`src/rtl/tone_voices_if.sv`:
```
// Voice-programming write port: one valid/ready transfer loads a voice.
interface tone_voices_if #(
    parameter int CHANNELS = 4,
    parameter int DIV_W    = 17,
    parameter int VOL_W    = 4,
    parameter int DUR_W    = 16
);
    localparam int CH_W = (CHANNELS > 1) ? $clog2(CHANNELS) : 1;

    logic             wr_valid;
    logic             wr_ready;
    logic [CH_W-1:0]  wr_ch;
    logic [DIV_W-1:0] wr_div;
    logic [VOL_W-1:0] wr_vol;
    logic [DUR_W-1:0] wr_dur;

    modport master (
        output wr_valid, wr_ch, wr_div, wr_vol, wr_dur,
        input  wr_ready
    );

    modport slave (
        input  wr_valid, wr_ch, wr_div, wr_vol, wr_dur,
        output wr_ready
    );
endinterface

```
`src/rtl/tone_voices.sv`:
```
// Multi-voice square-wave tone synthesiser with a first-order sigma-delta
// output for a single speaker pin.
module tone_voices #(
    parameter int CLK_HZ   = 12000000,
    parameter int CHANNELS = 4,
    parameter int DIV_W    = 17,
    parameter int VOL_W    = 4,
    parameter int DUR_W    = 16
) (
    input  logic                clk,
    input  logic                rst_n,
    tone_voices_if.slave        wr,
    output logic                speaker,
    output logic [CHANNELS-1:0] active,
    output logic [CHANNELS-1:0] done
);
    localparam int CH_W     = (CHANNELS > 1) ? $clog2(CHANNELS) : 1;
    localparam int MIX_W    = (CHANNELS > 1) ? VOL_W + $clog2(CHANNELS) : VOL_W + 1;
    localparam int PRESCALE = CLK_HZ / 1000;
    localparam int PS_W     = $clog2(PRESCALE);

    logic [PS_W-1:0]  ps_cnt;
    logic             ms_tick;
    logic             wr_fire;

    logic [DIV_W-1:0] div_r   [CHANNELS];
    logic [VOL_W-1:0] vol_r   [CHANNELS];
    logic [DIV_W-1:0] phase   [CHANNELS];
    logic [DUR_W-1:0] dur_cnt [CHANNELS];
    logic [CHANNELS-1:0] square;

    logic [MIX_W-1:0] mix_next;
    logic [MIX_W-1:0] mix;
    logic [MIX_W:0]   acc;

    assign ms_tick = (ps_cnt == PS_W'(PRESCALE - 1));
    assign wr_fire = wr.wr_valid && wr.wr_ready;
    assign speaker = acc[MIX_W];

    // Free-running millisecond prescaler.
    always_ff @(posedge clk) begin
        if (!rst_n) begin
            ps_cnt <= '0;
        end else if (ms_tick) begin
            ps_cnt <= '0;
        end else begin
            ps_cnt <= ps_cnt + PS_W'(1);
        end
    end

    // Write port is ready from the first edge after reset onwards.
    always_ff @(posedge clk) begin
        if (!rst_n) begin
            wr.wr_ready <= 1'b0;
        end else begin
            wr.wr_ready <= 1'b1;
        end
    end

    // Per-voice load, phase toggling and duration countdown.
    // Expiry is evaluated after the phase toggle so it forces square low;
    // a write to the same voice takes priority over both.
    always_ff @(posedge clk) begin
        if (!rst_n) begin
            for (int unsigned c = 0; c < CHANNELS; c++) begin
                div_r[c]   <= '0;
                vol_r[c]   <= '0;
                phase[c]   <= '0;
                dur_cnt[c] <= '0;
            end
            square <= '0;
            active <= '0;
            done   <= '0;
        end else begin
            for (int unsigned c = 0; c < CHANNELS; c++) begin
                done[c] <= 1'b0;
                if (wr_fire && (wr.wr_ch == CH_W'(c))) begin
                    div_r[c]   <= wr.wr_div;
                    vol_r[c]   <= wr.wr_vol;
                    phase[c]   <= wr.wr_div - DIV_W'(1);
                    dur_cnt[c] <= wr.wr_dur;
                    square[c]  <= 1'b0;
                    active[c]  <= (wr.wr_dur != '0);
                end else if (active[c]) begin
                    if (div_r[c] >= DIV_W'(2)) begin
                        if (phase[c] == '0) begin
                            phase[c]  <= div_r[c] - DIV_W'(1);
                            square[c] <= ~square[c];
                        end else begin
                            phase[c] <= phase[c] - DIV_W'(1);
                        end
                    end
                    if (ms_tick) begin
                        dur_cnt[c] <= dur_cnt[c] - DUR_W'(1);
                        if (dur_cnt[c] == DUR_W'(1)) begin
                            active[c] <= 1'b0;
                            square[c] <= 1'b0;
                            done[c]   <= 1'b1;
                        end
                    end
                end
            end
        end
    end

    // Volume-weighted sum of all sounding voices.
    always_comb begin
        mix_next = '0;
        for (int unsigned c = 0; c < CHANNELS; c++) begin
            if (active[c] && square[c]) begin
                mix_next = mix_next + MIX_W'(vol_r[c]);
            end
        end
    end

    // Registered mix feeding the sigma-delta accumulator; the carry out of
    // the low MIX_W bits is the speaker bit.
    always_ff @(posedge clk) begin
        if (!rst_n) begin
            mix <= '0;
            acc <= '0;
        end else begin
            mix <= mix_next;
            acc <= {1'b0, acc[MIX_W-1:0]} + {1'b0, mix};
        end
    end
endmodule

```
`src/flat_wrapper.sv`:
```
// flat-port wrapper written by rule: the top's interface ports become plain ports
module tone_voices_flat 
#(
    parameter int CLK_HZ   = 12000000,
    parameter int CHANNELS = 4,
    parameter int DIV_W    = 17,
    parameter int VOL_W    = 4,
    parameter int DUR_W    = 16
)
  (clk, rst_n, speaker, active, done, wr_wr_valid, wr_wr_ch, wr_wr_div, wr_wr_vol, wr_wr_dur, wr_wr_ready);
  tone_voices_if #(.CHANNELS(CHANNELS), .DIV_W(DIV_W), .VOL_W(VOL_W), .DUR_W(DUR_W)) wr_i ();
  input  logic clk;
  input  logic rst_n;
  output logic speaker;
  output logic [CHANNELS-1:0] active;
  output logic [CHANNELS-1:0] done;
  input wire logic [$bits(wr_i.wr_valid)-1:0] wr_wr_valid;
  input wire logic [$bits(wr_i.wr_ch)-1:0] wr_wr_ch;
  input wire logic [$bits(wr_i.wr_div)-1:0] wr_wr_div;
  input wire logic [$bits(wr_i.wr_vol)-1:0] wr_wr_vol;
  input wire logic [$bits(wr_i.wr_dur)-1:0] wr_wr_dur;
  output wire logic [$bits(wr_i.wr_ready)-1:0] wr_wr_ready;
  assign wr_i.wr_valid = wr_wr_valid;
  assign wr_i.wr_ch = wr_wr_ch;
  assign wr_i.wr_div = wr_wr_div;
  assign wr_i.wr_vol = wr_wr_vol;
  assign wr_i.wr_dur = wr_wr_dur;
  assign wr_wr_ready = wr_i.wr_ready;
  tone_voices #(.CLK_HZ(CLK_HZ), .CHANNELS(CHANNELS), .DIV_W(DIV_W), .VOL_W(VOL_W), .DUR_W(DUR_W)) u_core (.clk(clk), .rst_n(rst_n), .wr(wr_i), .speaker(speaker), .active(active), .done(done));
endmodule
```
`config.mk`:
```
export PLATFORM = asap7
export DESIGN_NAME = tone_voices_flat
export DESIGN_NICKNAME = d
export VERILOG_FILES = /design/src/rtl/tone_voices_if.sv /design/src/rtl/tone_voices.sv /design/src/flat_wrapper.sv
export SDC_FILE = /design/constraint.sdc
export NUM_CORES = 1
export LEC_CHECK = 0
export BUFFER_PORTS_ARGS = -buffer_cell BUFx3_ASAP7_75t_R
export CORE_MARGIN = 1.5
export CORE_UTILIZATION = 30
export CORNER = BC
export DETAILED_ROUTE_END_ITERATION = 6
export GPL_TIMING_DRIVEN = 0
export PLACE_DENSITY = 0.43
export SLEW_MARGIN = 20
export SYNTH_ARGS = -nofsm -noshare
export SYNTH_HDL_FRONTEND = slang
export SYNTH_SLANG_ARGS = --single-unit
```
`constraint.sdc`:
```
# times in ps, capacitances in fF
create_clock -name clk -period 470 [get_ports clk]
set_clock_uncertainty 20 [all_clocks]
set_input_delay 23.5 -clock clk [delete_from_list [all_inputs] [get_ports clk]]
set_output_delay 23.5 -clock clk [all_outputs]
set_load 2 [all_outputs]
```
## After elaboration in Yosys (flattened, before gate mapping)

Memory sizes are Yosys's and may differ from the RTL's.
Index checks and enable logic that the tools add are counted.

- Memory bits (writable): 216
- Register bits after elaboration: 40
- Memories: 4
- Output and inout port bits: 10
- Input bits: 42

Memories:

| name | words | width | rd ports | clocked after memory_dff | wr ports | line | source |
|---|---|---|---|---|---|---|---|
| u_core.div_r | 4 | 17 | 4 | 0 | 4 | tone_voices.sv:26 | `logic [DIV_W-1:0] div_r [CHANNELS];` |
| u_core.phase | 4 | 17 | 4 | 0 | 4 | tone_voices.sv:28 | `logic [DIV_W-1:0] phase [CHANNELS];` |
| u_core.dur_cnt | 4 | 16 | 4 | 0 | 4 | tone_voices.sv:29 | `logic [DUR_W-1:0] dur_cnt [CHANNELS];` |
| u_core.vol_r | 4 | 4 | 4 | 0 | 4 | tone_voices.sv:27 | `logic [VOL_W-1:0] vol_r [CHANNELS];` |

- Eq/ne operators: 8
- $lt $le $gt $ge: 4
- Add/subtract/negate cells: 18
- Muxes and demuxes: 147
- Bitwise operators: 38
- Reductions and logical operators: 24

Operator list:

| operator | number |
|---|---|
| 17-bit two-way mux | 16 |
| 17-bit by 1-bit subtractor with 17-bit output, second input constant | 9 |
| 16-bit two-way mux | 8 |
| 1-bit two-way mux | 115 |
| 17-bit by 2-bit greater-or-equal comparator with 1-bit output, second input constant | 4 |
| 17-bit logical NOT | 4 |
| 16-bit by 1-bit equality test with 1-bit output, second input constant | 4 |
| 16-bit by 1-bit subtractor with 16-bit output, second input constant | 4 |
| 1-bit bitwise OR | 28 |
| 4-bit two-way mux | 5 |
| 6-bit two-way mux | 3 |
| 16-bit nonzero test | 1 |
| 4-bit OR reduction | 4 |
| 14-bit by 1-bit adder with 14-bit output, second input constant | 1 |
| 14-bit equality test, second input constant | 1 |
| 6-bit by 4-bit adder with 6-bit output | 2 |
| 1-bit inverter | 10 |
| 2-bit OR reduction | 5 |
| 1-bit logical AND | 9 |
| 6-bit by 6-bit adder with 7-bit output | 1 |
| 4-bit by 4-bit adder with 5-bit output | 1 |
| 2-bit equality test, second input constant | 2 |
| 2-bit by 1-bit equality test with 1-bit output, second input constant | 1 |
| 2-bit logical NOT | 1 |

## Longest topological paths before layout

Gate-level depths: netlist of the first run.
An unclocked memory read counts as a cell.

- Word-level depth: 10
- Gate-level depth with buffers: 16
- Mapped depth without buffers: 15

## Worst setup path before layout of the first run

OpenSTA, ideal clock, no wires.

- Kind: reg-to-reg
- From: register u_core.active[0]
- To: register u_core.mix[4]
- Period minus slack after synthesis: 413.4 ps
- Buffers on the path: 1
- Arrival: 378.4 ps
- Slack: 56.6 ps
- Library setup time: 15.0 ps
- Cell stages (with the launch flop): 17
- Required time: 435.0 ps
- Cells stage by stage: DFFHQNx1 > BUFx2 > OR3x1 > OR2x2 > FAx1 > INVx1 > FAx1 > AO21x1 > FAx1 > XOR2x2 > AND2x2 > XNOR2x2 > FAx1 > NAND2x1 > XOR2x2 > XNOR2x2 > AND2x2

- Word-level cells in the longest chain between the ends: 8

Ends and longest elaborated chain:

| element | line | source |
|---|---|---|
| from (decl) | tone_voices.sv:14 | `output logic [CHANNELS-1:0] active,` |
| from (signal, indexed assignment) | tone_voices.sv:83 | `active[c] <= (wr.wr_dur != '0);` |
| 1-bit logical AND * | tone_voices.sv:110 | `if (active[c] && square[c]) begin` |
| 4-bit two-way mux * | tone_voices.sv:110 |  |
| 4-bit by 4-bit adder with 5-bit output | tone_voices.sv:111 | `mix_next = mix_next + MIX_W'(vol_r[c]);` |
| 6-bit two-way mux * | tone_voices.sv:110 |  |
| 6-bit by 4-bit adder with 6-bit output | tone_voices.sv:111 |  |
| 6-bit two-way mux * | tone_voices.sv:110 |  |
| 6-bit by 4-bit adder with 6-bit output | tone_voices.sv:111 |  |
| 6-bit two-way mux * | tone_voices.sv:110 |  |
| to (signal assigned) | tone_voices.sv:123 | `mix <= mix_next;` |
| to (decl) | tone_voices.sv:33 | `logic [MIX_W-1:0] mix;` |

Every way passes the cells marked *; elsewhere a longest branch is shown, timed or not.
A chain may end at the register's enable or synchronous reset.

## Worst setup path in the final report of the first run

Same ends and word-level chain as after synthesis.

==> impl_metrics.ini, run 1 <==
[timing]
hold_violations = 0
final.setup.tns_ps = 0
rsz0062_at_grt = no
fin_crit_sh_pct = 92.3
setup_slack_ps = 36.3
max_freq_ghz = 2.31
relSlewSlack_pct = 70.6
slew_violations = 0
setup_viol = 0
period_minus_slack_ps = 434
tightest_slew_ps = 94.1

[floorplanning]
fp.dieH_um = 30.2
start_util_pct = 30.3
core_area_um2 = 733
die_area_um2 = 913
die_w_um = 30.2
core.rowCount = 100
io_pins = 52

[critical_path]
critPathMaxStageDelay_ps = 36
cp.required_ps = 511
crit_arrival_ps = 475
crit_path_cell_trace = BUFx2, OR3x1, OR2x2, FAx1, INVx1, FAx1, AO21x1, FAx1, XOR2x2, AND2x2, XNOR2x2, FAx1, NAND2x1, XOR2x2, XNOR2x2, AND2x2
crit_type = reg -> reg
cp_max_fo = 9
slowest_stage = FAx1
crit_top_cell = FAx1
critPathCaptureType = register
cp-start-kind = register

[global_route]
m3_usage_pct = 18.1
m4_usage_pct = 1.45
grtUsageTotal_pct = 8.91
overflow = 0
grt_pass1_vias = 15722
grt_pass1_wl_um = 10100
gr-usage-m2_pct = 22.3
grt.busiest_layer = M2
grt_max_degree = 25

[logic_synthesis]
synth.top_cell.area_share_pct = 33.6
netlist_area_um2 = 222
synthTopCellsByArea = DFFHQNx1 (34%), XNOR2x2 (6.8%), AND3x1 (4.2%)
yosysUniqueCellTypes = 47
synth_comb_area_leader = compound AO/OA/AOI/OAI gates
yosysSeqAreaShare_pct = 33.6
synthAdderAreaFrac_pct = 1.25
synthCells = 1698
yosysWarnings = 1
synthXorXnorAreaFrac_pct = 8.23
synth_top_flop_cell = DFFHQNx1
syn_avg_cell_area_um2 = 0.131
ys_ff_latch = 256
synthArstFlopShare_pct = 0
syn-num-nets = 1751
yosysTopAreaCell = DFFHQNx1
synth_simple_gate_area_share_pct = 24.8
synth_compound_area_share_pct = 25.1

[outcome]
status = complete, no violations

[power_and_ir_drop]
ir_drop_mv = 2.76
seqPwrFrac_pct = 40.6
power_frac_comb_pct = 25.0
p_clk_share_pct = 34.4
power.switching_uw = 650
power_density_mw_per_mm2 = 8630
power.internal_uw = 1560
leakagePower_uw = 0.172
power_switching_share_pct = 29.4

[layout]
area.growth.synth_to_final_pct = 15.0
fin_nets = 2014
design_area_um2 = 256
diodes = 0
drive_above_1_share_pct = 34.8
final_cells = 2223

[detailed_routing]
drtPass1Iterations = 4
route.detailed.drc = 0
vias_per_cell = 8.19
ant_nets = 0
routed_wl_um = 7070
wl_per_cell_um = 3.18
vias = 18213
drt_iter0_markers = 487

[cts]
cts.sink_count = 256
cts_tree = done
clk_pin_slew_ps = 16
cts_resized = 0
clock_path_buffers = 3
cts_setup_buffers = 0
htreeDepth = 1
cts_buffers = 17
insertion_delay_ps = 70
cts-root-buf = BUFx8

[placed_design]
dp_hpwl_um = 5020
port_buffers = 46
gp_congestion = 0.573
dpl-instance-area_um2 = 234
pre_cts_slack_ps = 35.8
placed_cells = 1995

[job]
maxCapViolations = 0

[hold_path]
min_path_type = in -> reg
-- registers in the layout (all words and copies together) (netlist names) --
name and count:
u_core.div_r 68, u_core.ps_cnt 14, u_core.vol_r 16, u_core.mix 6, u_core.acc 7, u_core.active 4, u_core.done 4, u_core.square 4
u_core.phase 68, u_core.wr.wr_ready 1, u_core.dur_cnt 64
-- critical path, delay by kind of cell (launching register included) --
family          cells  cell delay (ps)
compound gates      1               26
xor+xnor            4              109
fa+ha+maj           4              104
buf+inv             2               37
flops               1               35
simple gates        5               91
-- final cells by class --
cell class | count | area, um2
multi-input cells | 1154 | 132
well taps | 251 | 7.32
plain buffers | 87 | 6.90
inverters | 201 | 8.79
fillers | 3546 | 478
repair buffers | 244 | 18.5
flip-flops and latches | 256 | 74.6
clock buffers | 24 | 6.75
clock inverters | 6 | 0.904
-- stage by stage --
stage	utilization (%)	total power, uW	hold WS [ps]
final	34.9	2210	2.90
after global routing	34.9	2260	3.03
after CTS	34.9	2210	0.413
after detailed placement	31.8	1440	9.26
after global placement	31.8	1440	9.19
after floorplan	-	1350	-5.70
-- power by group through the flow --
stage	Combinational (uW)	Sequential [uW]	Clock [uW]
3_3_place_gp	514	923	0
6_report	551	897	759
3_5_place_dp	514	923	0
2_1_floorplan	433	919	0
4_1_cts	549	897	768
5_1_grt	571	898	794
-- path summary, 6_finish.rpt --
check	from	to	slack, ps	cells past startpoint
worst min register to register	u_core.phase[2][2]	u_core.phase[2][2]	16	1
worst min-delay path	wr_wr_ch[1]	u_core.div_r[1][15]	3	5
worst max-delay path	u_core.active[0]	u_core.mix[4]	36	16
worst max register to register	u_core.active[0]	u_core.mix[4]	36	16
-- synthesized netlist by cell type (all sizes together), types with 11 or more instances --
| cell | count |
|---|---|
| AND2 | 81 |
| AND3 | 106 |
| AND4 | 83 |
| AND5 | 42 |
| AO21 | 77 |
| AO22 | 56 |
| AO221 | 58 |
| AO32 | 64 |
| AOI21 | 39 |
| AOI211 | 17 |
| BUF | 87 |
| DFFHQN | 256 |
| FA | 11 |
| INV | 201 |
| NAND2 | 70 |
| NOR2 | 50 |
| NOR3 | 14 |
| OA21 | 45 |
| OA211 | 16 |
| OAI21 | 34 |
| OAI22 | 21 |
| OR2 | 34 |
| OR3 | 57 |
| OR4 | 21 |
| XNOR2 | 95 |
| XOR2 | 19 |
-- cells in the final DEF (no fill, tap or decap), types with 9 or more instances in the layout --
cell type	count
DFFHQNx1	256
OR2x2	34
AOI21x1	39
BUFx16f	14
OR4x1	21
INVx1	201
OA21x2	45
AND2x2	81
OAI22x1	21
NAND2x1	70
AND3x1	106
XOR2x2	19
AOI211x1	17
OA211x2	16
OAI21x1	34
FAx1	11
AO222x2	9
AO32x1	64
AO21x1	77
NOR2x1	47
BUFx2	272
OR5x1	9
AO221x1	56
AND5x1	40
XNOR2x2	94
OR3x1	53
BUFx3	53
AND4x1	82
AO22x1	56
NOR3x1	14
-- what timing repair did --
action	CTS	global route
hold buffers	198	0
hold endpoints to repair	197	0
setup endpoints to repair	0	0
-- per-layer routing --
| metal | part of all wire (%) | wire length (um) |
|---|---|---|
| M3 | 48 | 3420 |
| M2 | 43 | 3050 |
| M4 | 6.7 | 474 |
| M5 | 1.9 | 133 |
| M6 | 0 | 0 |
| M7 | 0 | 0 |
-- kinds of logic (layout without fill, tap and decap cells) --
kind of cell	count (synthesis)	after routing
AOI/OAI and AO/OA	453	453
xor gates and xnor gates	114	114
adders and majority gates	15	15
buffers and inverters	288	562
DFF	256	256
and+or+nand+nor	572	572
(Power assumes the default switching activity.)
==> run 2: changes to the inputs <==
--- a/config.mk
+++ b/config.mk
@@ -7,11 +7,11 @@
 export LEC_CHECK = 0
 export BUFFER_PORTS_ARGS = -buffer_cell BUFx3_ASAP7_75t_R
 export CORE_MARGIN = 1.5
-export CORE_UTILIZATION = 30
+export CORE_UTILIZATION = 60
 export CORNER = BC
 export DETAILED_ROUTE_END_ITERATION = 6
 export GPL_TIMING_DRIVEN = 0
-export PLACE_DENSITY = 0.43
+export PLACE_DENSITY = 0.79
 export SLEW_MARGIN = 20
 export SYNTH_ARGS = -nofsm -noshare
 export SYNTH_HDL_FRONTEND = slang
==> run 2 against run 1 <==
  * Worst hold slack better by 0.37 ps
  * Utilization grew 36 points
  * Register-to-register slack improved by 4 ps
  * Final area about the same
  * Cell count shrank 2.2%
  * Non-clock buffer count rose by 41
  * Combinational power about the same
==> impl_metrics.ini, run 2 (same netlist as run 1, synthesis figures left out) <==
[floorplanning]
start_util_pct = 61.2
core_area_um2 = 363
fp.dieH_um = 22.2
die_area_um2 = 495
die_w_um = 22.2
io_pins = 52
core.rowCount = 70

[critical_path]
cp_max_fo = 9
crit_type = reg -> reg
crit_arrival_ps = 485
r2r-start = u_core.active[0]
cp-start-kind = register
critical_path.startpoint = u_core.active[0]
critPathCaptureType = register
cp.required_ps = 525

[cts]
insertion_delay_ps = 80
clk_pin_slew_ps = 13
clock_path_buffers = 3
cts_setup_buffers = 0
cts-root-buf = BUFx4
cts_tree = done
cts.sink_count = 256
htreeDepth = 1
cts_buffers = 30

[hold_path]
min_path_type = in -> reg
min_from = wr_wr_vol[1]

[layout]
fillerInstances = 1772
area.growth.synth_to_final_pct = 15.1
fin_nets = 2068
drive_above_1_share_pct = 36.8
diodes = 0
layout_commonest_cell = BUFx2
final_cell_mix = BUFx2 (319), DFFHQNx1 (256), INVx1 (201)
design_area_um2 = 256
reg_top3 = u_core.div_r x68, u_core.phase x68, u_core.dur_cnt x64

[timing]
rsz0062_at_grt = no
max_freq_ghz = 2.32
fin_crit_sh_pct = 91.5
relSlewSlack_pct = 70.9
slew_violations = 0
setup_viol = 0
final.setup.tns_ps = 0
hold_violations = 0
tightest_slew_ps = 93.2
period_minus_slack_ps = 430

[detailed_routing]
vias = 18897
wl_per_cell_um = 2.83
drtPass1Iterations = 6
route.detailed.drc = 0
routed_wl_um = 6150
ant_nets = 0
wl_m2_um = 1920
wl_m3_um = 3100
drt_iter0_markers = 583
vias_per_cell = 8.70
wl_m4_um = 875

[placed_design]
port_buffers = 46
dp_hpwl_um = 4170
dpl-instance-area_um2 = 230
gp_congestion = 0.608

[global_route]
grt_max_degree = 16
grt_pass1_vias = 16767
grtUsageTotal_pct = 14.3
grt_pass1_wl_um = 9170
overflow = 0

[outcome]
status = complete, no violations

[job]
maxCapViolations = 0

[power_and_ir_drop]
ir_drop_mv = 3.41
power_density_mw_per_mm2 = 8520
leakagePower_uw = 0.174
run 2: report_power, final:
group	switching (uW)	internal (uW)	total [uW]
Clock	311	418	729
Sequential	34.8	863	898
Combinational	269	284	553
Total	615	1560	2180
run 2: timing repair:
action | CTS | global route
hold buffers | 238 | 1
resized for setup | 0 | 0
endpoints found under the hold margin | 226 | 1
run 2: path summary, 6_finish.rpt:
kind	slack, ps	cells past startpoint	end
setup / recovery	40	16	u_core.mix[4]
hold / removal	3	7	u_core.vol_r[0][5]
setup reg to reg	40	16	u_core.mix[4]
hold reg to reg	16	1	u_core.phase[2][2]
run 2: through the flow:
step                worst slack (ps)  power, uW  instances  hold slack, ps  util, %
floorplan                       56.6       1350       1698           -5.70        -
global placement                40.6       1420       1884            8.43     63.4
detailed placement              38.1       1420       1884            8.43     63.4
CTS                             41.9       2160       2172           0.285     70.4
global route                    28.2       2220       2173           0.467     70.4
finish                          39.8       2180       2173            3.28     70.4
run 2: cell type report:
class | instances | area [um2] | area share, %
clock inverter | 1 | 0.321 | 0.125
tap | 140 | 4.08 | 1.60
sequential | 256 | 74.6 | 29.2
timing repair buffer | 285 | 21.4 | 8.39
clock buffer | 49 | 7.73 | 3.02
buffer | 87 | 6.90 | 2.70
inverter | 201 | 8.79 | 3.44
multi-input combinational | 1154 | 132 | 51.6
run 2: worst max-delay path, stage by stage, from the launching register on:
cell and delay (ps):
DFFHQNx1 35, BUFx2 25, OR3x1 28, OR2x2 20
FAx1 15, INVx1 12, FAx1 36, AO21x1 26
FAx1 33, XOR2x2 33, AND2x2 15, XNOR2x2 28
FAx1 19, NAND2x1 13, XOR2x2 27, XNOR2x2 24
AND2x2 13
run 2: layer usage:
layer  share of wire, %  global-route usage [%]
M7                 0.21                   0.270
M6                0.098                   0.247
M5                  3.8                    3.52
M4                   14                    3.40
M3                   50                    30.6
M2                   31                    31.2
==> run 3: changes to the inputs <==
--- a/config.mk
+++ b/config.mk
@@ -5,6 +5,7 @@
 export SDC_FILE = /design/constraint.sdc
 export NUM_CORES = 1
 export LEC_CHECK = 0
+export ABC_AREA = 1
 export BUFFER_PORTS_ARGS = -buffer_cell BUFx3_ASAP7_75t_R
 export CORE_MARGIN = 1.5
 export CORE_UTILIZATION = 60
@@ -12,6 +13,7 @@
 export DETAILED_ROUTE_END_ITERATION = 6
 export GPL_TIMING_DRIVEN = 0
 export PLACE_DENSITY = 0.79
+export SKIP_CTS_REPAIR_TIMING = 1
 export SLEW_MARGIN = 20
 export SYNTH_ARGS = -nofsm -noshare
 export SYNTH_HDL_FRONTEND = slang
==> run 3 against run 2 <==
  * Sequential cell count stayed put
  * Largest cell class unchanged
  * Worst hold slack better by 0.051 ps
  * Via count is 4.0% lower
==> impl_metrics.ini, run 3 <==
[timing]
final.setup.tns_ps = 0
fin_crit_sh_pct = 88.4
slew_violations = 0
max_freq_ghz = 2.41
hold_violations = 0
period_minus_slack_ps = 416
setup_viol = 0
rsz0062_at_grt = no
hold_ws_ps = 3.33
tightest_slew_ps = 105
relSlewSlack_pct = 67.3

[critical_path]
path_delay_family = adder cells
reg2reg_slack_ps = 54
crit_path_cell_trace = NOR2x1, AND2x2, INVx1, FAx1, INVx1, FAx1, NAND2x1, OA21x2, INVx1, FAx1, AND2x2, AO21x1, INVx1, FAx1, FAx1, AND2x2, NAND2x1, AOI21x1
crit_type = reg -> reg
cp.required_ps = 519
crit_arrival_ps = 464
r2r-start = u_core.square[0]
crit_top_cell = FAx1
critPathCaptureType = register
slowest_stage = FAx1
critPathMaxStageDelay_ps = 46
cp_max_fo = 4
r2r_end = u_core.mix[5]
cp-start-kind = register
worstRegToRegCells = 18
cp.buffers_inverters = 4

[detailed_routing]
vias_per_cell = 7.75
wl_m2_um = 1830
drtPass1Iterations = 4
ant_nets = 0
wl_per_cell_um = 2.42
vias = 18133
wl_m4_um = 733
wl_m3_um = 2900
drt_iter0_markers = 411
route.detailed.drc = 0
routed_wl_um = 5660

[hold_path]
holdPathEnd = u_core.div_r[0][3]
min_path_type = in -> reg
min_from = wr_wr_div[3]
hold_depth = 7

[floorplanning]
core_area_um2 = 383
fp.dieH_um = 22.8
die_w_um = 22.8
io_pins = 52
start_util_pct = 61.2
die_area_um2 = 518
core.rowCount = 72

[layout]
drive_above_1_share_pct = 33.5
design_area_um2 = 269
fin_nets = 2226
final_cell_mix = BUFx2 (296), INVx1 (266), DFFHQNx1 (256)
layout_commonest_cell = BUFx2
area.growth.synth_to_final_pct = 14.5
diodes = 0
seqCellArea_um2 = 74.6
reg_top3 = u_core.div_r x68, u_core.phase x68, u_core.dur_cnt x64
multi_input_area_um2 = 143
fillerInstances = 1834
final_cells = 2339

[cts]
insertion_delay_ps = 82
clock_path_buffers = 3
cts-root-buf = BUFx4
cts.sink_count = 256
cts_tree = done
cts_buffers = 30
htreeDepth = 1
clk_pin_slew_ps = 13

[logic_synthesis]
synth_top_flop_cell = DFFHQNx1
synthTopCellsByArea = DFFHQNx1 (32%), XOR2x2 (7.0%), NAND2x1 (5.8%)
syn_avg_cell_area_um2 = 0.127
synthArstFlopShare_pct = 0
synth.top_cell.area_share_pct = 31.8
netlist_area_um2 = 235
synthCells = 1853
yosysUniqueCellTypes = 48
synth.top_cells.by_count = INVx1 (266), DFFHQNx1 (256), NAND2x1 (156)
syn-num-nets = 1906
yosysSeqAreaShare_pct = 31.8
yosysTopAreaCell = DFFHQNx1
ys_ff_latch = 256
yosysWarnings = 1
yosysMostFrequentCell = INVx1

[power_and_ir_drop]
power.switching_uw = 609
power.internal_uw = 1500
ir_drop_mv = 3.31
power_density_mw_per_mm2 = 7860
power_switching_share_pct = 28.9
p_clk_share_pct = 34.6
leakagePower_uw = 0.181
power_frac_comb_pct = 23.7
seqPwrFrac_pct = 41.6
p_total_uw = 2110

[global_route]
grt_pass1_vias = 15293
grt_pass1_wl_um = 8020
grtUsageTotal_pct = 12.1
grt_max_degree = 17
overflow = 0

[placed_design]
dp_hpwl_um = 3980
gp_congestion = 0.629
placed_cells = 2045
port_buffers = 48
dpl-instance-area_um2 = 243

[outcome]
status = complete, no violations

[job]
maxCapViolations = 0
[run 3: how the worst max path moves through the flow]
| stage | startpoint | endpoint | cells past startpoint |
|---|---|---|---|
| finish | u_core.square[0] | u_core.mix[5] | 18 |
| global route | u_core.square[0] | u_core.mix[5] | 18 |
| CTS | u_core.square[0] | u_core.mix[5] | 18 |
| detailed placement | u_core.square[0] | u_core.mix[4] | 18 |
| global placement | u_core.square[0] | u_core.mix[4] | 18 |
| floorplan | u_core.square[0] | u_core.mix[4] | 18 |
[run 3: area by class of cell]
cell class	instances	share of cell area [%]
clock buffers	53	2.93
multi-input cells	1261	53.1
flip-flops and latches	256	27.8
clock inverters	1	0.130
repair buffers	288	8.08
well taps	144	1.56
inverters	278	4.65
plain buffers	58	1.81
[run 3: power by group through the flow]
stage               Combinational (uW)  Sequential [uW]  Clock [uW]
global placement                   452              904           0
finish                             501              879         731
floorplan                          394              902           0
CTS                                457              879         730
detailed placement                 455              905           0
global route                       518              880         757
[run 3: metal layers]
metal / up-vias / part of all wire, % / global-route usage (%)
M7: - / 0 / 0
M6: 0 / 0.12 / 0
M5: 6 / 3.3 / 1.95
M4: 162 / 13 / 2.34
M3: 1322 / 51 / 26.1
M2: 9754 / 32 / 27.8
M1: 6889 / - / -
[run 3: worst min-delay path: stages]
cell,delay (ps)
BUFx2,10
BUFx2,12
BUFx2,12
BUFx3,12
BUFx2,13
BUFx2,16
AO22x1,15
[run 3: logic make-up (layout without fill, tap and decap cells)]
logic type               Yosys count  after routing  share of synthesized area [%]
AO/OA/AOI/OAI                    487            487                           24.2
XOR/XNOR                         116            116                           7.93
adder cells (fa/ha/maj)           11             11                          0.957
buffers and inverters            336            678                           7.39
flip-flops                       256            256                           31.8
AND/OR/NAND/NOR                  647            647                           27.7
[run 3: through the flow]
stage / util [%] / setup WS (ps)
detailed placement: 63.4 / 54.6
floorplan: - / 78.1
finish: 70.1 / 54.3
global placement: 63.4 / 59.4
global route: 70.1 / 40.6
CTS: 65.5 / 56.8
